## src/rtl/pic_pkg.sv

```systemverilog
// Shared constants and types for the interrupt controller slice.
package pic_pkg;

  localparam int PIC_NUM_IRQ = 8;

  localparam logic TRIG_EDGE  = 1'b0;
  localparam logic TRIG_LEVEL = 1'b1;

  typedef logic [2:0] irq_idx_t;

endpackage

```

## src/rtl/irq_line_filter.sv

```systemverilog
// One IR line: multi-flop synchroniser followed by a stability counter
// that only accepts a level change after FILTER_CYCLES consecutive cycles.
module irq_line_filter #(
  parameter int SYNC_STAGES   = 2,
  parameter int FILTER_CYCLES = 2
) (
  input  logic clk,
  input  logic rst_n,
  input  logic ir,
  output logic filt
);

  localparam int CNT_W = (FILTER_CYCLES > 0) ? $clog2(FILTER_CYCLES + 1) : 1;

  logic [SYNC_STAGES-1:0] sync_q;
  logic                   sync;

  // NOTE: sequential state uses non-blocking assignments so every flop
  // samples the pre-edge value of its neighbour; blocking here would
  // collapse the synchroniser chain into a single flop.
  always_ff @(posedge clk or negedge rst_n) begin
    if (!rst_n) sync_q <= '0;
    else        sync_q <= {sync_q[SYNC_STAGES-2:0], ir};
  end

  assign sync = sync_q[SYNC_STAGES-1];

  generate
    if (FILTER_CYCLES == 0) begin : g_bypass
      assign filt = sync;
    end else begin : g_filter
      logic [CNT_W-1:0] cnt_q;
      logic             filt_q;

      // The counter never passes FILTER_CYCLES-1: reaching the threshold
      // accepts the new level and restarts, so it is inherently saturated.
      always_ff @(posedge clk or negedge rst_n) begin
        if (!rst_n) begin
          cnt_q  <= '0;
          filt_q <= 1'b0;
        end else if (sync == filt_q) begin
          cnt_q <= '0;
        end else if (cnt_q == CNT_W'(FILTER_CYCLES - 1)) begin
          filt_q <= sync;
          cnt_q  <= '0;
        end else begin
          cnt_q <= cnt_q + CNT_W'(1);
        end
      end

      assign filt = filt_q;
    end
  endgenerate

endmodule

```

## src/rtl/irq_request_capture.sv

```systemverilog
// IRR front end: per-line synchronise/filter, edge or level trigger,
// request latching with acknowledge, and set-freeze during INTA.
module irq_request_capture
  import pic_pkg::*;
#(
  parameter int NUM_IRQ       = PIC_NUM_IRQ,
  parameter int SYNC_STAGES   = 2,
  parameter int FILTER_CYCLES = 2
) (
  input  logic               clk,
  input  logic               rst_n,
  input  logic [NUM_IRQ-1:0] ir_in,
  input  logic               ltim,
  input  logic               icw1_wr,
  input  logic               freeze,
  input  logic               ack_valid,
  input  logic [2:0]         ack_idx,
  output logic [NUM_IRQ-1:0] irr,
  output logic               irq_any
);

  logic [NUM_IRQ-1:0] filt;
  logic [NUM_IRQ-1:0] prev_q;
  logic [NUM_IRQ-1:0] pend_q;
  logic [NUM_IRQ-1:0] irr_q;
  logic [NUM_IRQ-1:0] ack_vec;
  logic [NUM_IRQ-1:0] set_ev;
  logic [NUM_IRQ-1:0] withdraw;
  logic [NUM_IRQ-1:0] clr_ev;
  irq_idx_t           ack_sel;

  generate
    for (genvar i = 0; i < NUM_IRQ; i++) begin : g_line
      irq_line_filter #(
        .SYNC_STAGES  (SYNC_STAGES),
        .FILTER_CYCLES(FILTER_CYCLES)
      ) u_filter (
        .clk  (clk),
        .rst_n(rst_n),
        .ir   (ir_in[i]),
        .filt (filt[i])
      );
    end
  endgenerate

  assign ack_sel = ack_idx;

  // NOTE: every signal driven here gets a default before any branch so the
  // block stays purely combinational and no latch is inferred.
  always_comb begin
    ack_vec = '0;
    if (ack_valid && (int'(ack_sel) < NUM_IRQ)) ack_vec[ack_sel] = 1'b1;
  end

  // A level request being acked is suppressed for that one cycle so the
  // ack is visible; it re-sets on the next cycle if the line is still high.
  always_comb begin
    withdraw = '0;
    set_ev   = filt & ~prev_q;
    if (ltim == TRIG_LEVEL) begin
      withdraw = ~filt;
      set_ev   = filt & ~ack_vec;
    end
  end

  assign clr_ev = ack_vec | withdraw;

  // NOTE: every state flop, including the pending shadow, is cleared by the
  // asynchronous reset; none of it may come up holding a stale request.
  always_ff @(posedge clk or negedge rst_n) begin
    if (!rst_n) begin
      prev_q <= '0;
      pend_q <= '0;
      irr_q  <= '0;
    end else if (icw1_wr) begin
      prev_q <= '1;
      pend_q <= '0;
      irr_q  <= '0;
    end else begin
      prev_q <= filt;
      if (freeze) begin
        pend_q <= (pend_q | set_ev) & ~withdraw;
        irr_q  <= irr_q & ~clr_ev;
      end else begin
        pend_q <= '0;
        irr_q  <= ((irr_q | pend_q) & ~clr_ev) | set_ev;
      end
    end
  end

  assign irr     = irr_q;
  assign irq_any = |irr_q;

endmodule

```

## config.mk

```make
export PLATFORM = ihp-sg13g2
export DESIGN_NAME = irq_request_capture
export DESIGN_NICKNAME = d
export VERILOG_FILES = /design/src/rtl/pic_pkg.sv /design/src/rtl/irq_line_filter.sv /design/src/rtl/irq_request_capture.sv
export SDC_FILE = /design/constraint.sdc
export NUM_CORES = 1
export LEC_CHECK = 0
export BUFFER_PORTS_ARGS = -buffer_cell sg13g2_buf_2
export CORE_MARGIN = 24
export CORE_UTILIZATION = 57
export DETAILED_ROUTE_END_ITERATION = 8
export GPL_ROUTABILITY_DRIVEN = 0
export PLACE_DENSITY_LB_ADDON = 0.1
export RECOVER_POWER = 100
export SYNTH_ARGS = -nofsm -noshare
export SYNTH_HDL_FRONTEND = slang
export SYNTH_HIERARCHICAL = 1
export SYNTH_SLANG_ARGS = --single-unit
```

## constraint.sdc

```tcl
create_clock -name clk -period 1.1 [get_ports clk]
set_clock_uncertainty 0.15 [all_clocks]
set_input_delay 0.22 -clock clk [delete_from_list [all_inputs] [get_ports clk]]
set_output_delay 0.22 -clock clk [all_outputs]
set_load 0.02 [all_outputs]
```

==> flow_metrics.py <==
metrics = {
    "synthesis": {
        "yosysTopAreaCell": "dfrbpq_1",
        "ys_types": 23,
        "netlist_instances": 241,
        "ys_ff_latch": 64,
        "ys.flop_type": "dfrbpq_1",
        "synth_top_area_share": 0.6426,
        "syn_nets": 258,
        "ys_top_cells_by_area": "dfrbpq_1, a221oi_1, mux2_1",
        "yosysWarningCount": 11,
        "synth_area_per_cell_um2": 20.24,
        "synth-seq-area-share": 0.6426,
        "synth_area_um2": 4879,
    },
    "power_and_ir_drop": {
        "leakage_nw": 173.3,
        "fin_total_pwr_mw": 6.756,
        "p_per_area_nw_per_um2": 1118,
        "vdd_drop_max_mv": 8.839,
    },
    "drt": {
        "vias_per_cell": 6.145,
        "dr.pass1.iters": 4,
        "drt-metal2-wl_um": 4114,
        "drt_wl_total_um": 7849,
        "wl_metal4_um": 370,
        "drt_first_iter_violations": 147,
        "drc_errors": 0,
        "wl_metal3_um": 3364,
        "ant_nets": 0,
        "vias": 1991,
        "wire_per_inst_um": 24.23,
    },
    "cts": {
        "insertion_delay_ns": 0.33,
        "htreeDepth": 4,
        "tritoncts": "built",
        "clockRootBuffer": "buf_4",
        "clockBufferDepth": 2,
        "clock_sinks": 64,
        "cts_made_buffers": 17,
        "path_clk_slew_ns": 0.03,
    },
    "layout": {
        "syn_to_final_growth_pct": 23.88,
        "nNetsFinal": 343,
        "register_area_um2": 3146,
        "n_antenna_cell": 0,
        "fill_cells": 319,
        "drive_gt1_frac": 0.1944,
        "multi_input_area_um2": 1510,
    },
    "timing": {
        "relSlewSlack": 0.9050,
        "hold_viol_final": 0,
        "slew_violations": 0,
        "grt_setup_unrepaired": "yes",
        "worst_pin_slew_ns": 0.2383,
        "finalCritPeriodShare": 1.105,
        "setup_violations": 8,
        "drv_fanout": 1,
        "fmax_ghz": 0.8226,
        "hold_slack_ns": 0.04159,
        "finalWorstSetupSlack_ns": -0.1157,
        "min_period_ns": 1.216,
    },
    "status": {
        "outcome": "finished, violations left",
        "failed_checks": "max-fanout violations, negative setup slack",
    },
    "global_routing": {
        "overflow": 0,
        "grt_use_total": 0.05816,
        "grt_pass1_vias": 2033,
        "antenna_found_initial": 0,
        "grt_pass1_wl_um": 12640,
        "grt_max_degree": 17,
    },
    "setup_path": {
        "critPathKind": "flop to primary output",
        "cp-start-kind": "flop",
        "critPathArrivalTime_ns": 0.85,
        "worstPathRequired_ns": 0.73,
        "path_max_fanout": 3,
        "endpoint_kind": "primary output",
    },
    "placement": {
        "dp_slack_ns": -0.04003,
        "dp_hpwl_um": 5511,
        "io_buffers": 25,
    },
    "floorplanning": {
        "fp.dieW_um": 140.5,
        "coreArea_um2": 8012,
        "dieArea_um2": 19740,
        "n_tap_cell": 0,
        "pin_count": 26,
        "die_h_um": 140.5,
        "placementRows": 23,
        "start_util": 0.6089,
    },
    "hold_path": {
        "hold_path_class": "flop to flop",
    },
    "run": {
        "cap_violations": 0,
    },
}
[state kept, by name (all words and copies together) (netlist names)]
register and flops:
irr 8, g_line.u_filter/filt 8, g_line.u_filter/sync_q 16, prev_q 8
pend_q 8, g_line.u_filter/g_filter.cnt_q 16
[metrics by stage]
step                area, um2  setup TNS, ns  utilization  instances
finish                   6044        -0.2814       0.7543        324
global route             6044         -1.096       0.7543        324
CTS                      5948        -0.1479       0.7423        323
detailed placement       5316       -0.04592       0.6635        291
global placement         5316              0       0.6635        291
floorplan                4879              0            -        241
[final cells by class]
type                            count  share of cell area
Inverter                           26             0.02462
Sequential cell                    64              0.5206
Clock buffer                       17             0.06485
Timing Repair Buffer               73              0.1402
Multi-Input combinational cell    144              0.2498
[cells in the final DEF, fill, tap and decap left out]
cell | netlist | layout
nor3_1 | 16 | 16
dlygate4sd3_1 | 0 | 10
nand3_1 | 15 | 15
nand2b_1 | 9 | 9
nand2_1 | 20 | 20
xnor2_1 | 8 | 8
or2_1 | 9 | 9
buf_2 | 1 | 23
nor4_2 | 0 | 2
nor2_1 | 9 | 9
o21ai_1 | 8 | 8
dlygate4sd2_1 | 0 | 1
inv_2 | 1 | 1
buf_1 | 1 | 27
dfrbpq_2 | 0 | 6
inv_4 | 1 | 1
dfrbpq_1 | 64 | 58
nor2b_1 | 2 | 2
buf_4 | 3 | 3
inv_1 | 24 | 24
mux2_1 | 8 | 8
buf_8 | 2 | 26
a21oi_1 | 8 | 8
a221oi_1 | 16 | 16
nand4_1 | 13 | 13
nor2b_2 | 1 | 1
[cells by family (layout without fill, tap and decap cells)]
family / count (synthesis) / count (layout) / synth area share
AND/OR/NAND/NOR: 96 / 96 / 0.1740
flip-flops: 64 / 64 / 0.6426
buffers and inverters: 33 / 116 / 0.05244
AO/OA/AOI/OAI: 32 / 32 / 0.07735
XOR/XNOR: 8 / 8 / 0.02380
multiplexers: 8 / 8 / 0.02975
[routing by layer]
| metal | global-route usage | vias up | part of all wire |
|---|---|---|---|
| Metal1 | - | 1068 | - |
| Metal3 | 0.09106 | 57 | 0.43 |
| Metal5 | 0 | - | 0 |
| Metal2 | 0.1462 | 866 | 0.52 |
| Metal4 | 0.001878 | 0 | 0.047 |
[final timing paths]
kind / from / endpoint / slack [ns] / cells after the start
min in group asynchronous: rst_n / pend_q[1]$_DFF_PN0_ / 0.39 / 2
worst min-delay path: g_line[5].u_filter/sync_q[0]$_DFF_PN0_ / g_line[5].u_filter/sync_q[1]$_DFF_PN0_ / 0.04 / 0
worst min register to register: g_line[5].u_filter/sync_q[0]$_DFF_PN0_ / g_line[5].u_filter/sync_q[1]$_DFF_PN0_ / 0.04 / 0
max in group asynchronous: rst_n / irr[5]$_DFF_PN0_ / -0.02 / 4
worst max register to register: g_line[1].u_filter/filt$_DFFE_PN0P_ / irr[1]$_DFF_PN0_ / 0.14 / 4
worst max-delay path: irr[3]$_DFF_PN0_ / irq_any / -0.12 / 3
[Yosys cell counts (all sizes together), types with 3 or more instances]
| cell type | instances |
|---|---|
| or2 | 9 |
| o21ai | 8 |
| nand2b | 9 |
| dfrbpq | 64 |
| xnor2 | 8 |
| nand4 | 13 |
| inv | 26 |
| a21oi | 8 |
| buf | 7 |
| nor2b | 3 |
| nand2 | 20 |
| a221oi | 16 |
| mux2 | 8 |
| nor2 | 9 |
| nand3 | 15 |
| nor3 | 16 |
[power breakdown]
group | internal [mW] | switching (mW)
Combinational | 0.539 | 0.466
Sequential | 3.77 | 0.285
Clock | 1.09 | 0.604
Total | 5.40 | 1.36
[what timing repair did]
action / CTS / global route
hold buffers: 11 / 0
pin swaps: 2 / 3
setup buffers: 4 / 1
hold endpoints to repair: 12 / 0
gates resized for setup: 7 / 15
setup endpoints to repair: 1 / 18
[critical path, cell delays in order, from the launching register on]
cell and delay (ns):
dfrbpq_1 0.21, nor4_2 0.14, nand2_1 0.07, buf_2 0.11
Power figures use the tool's default switching activity.
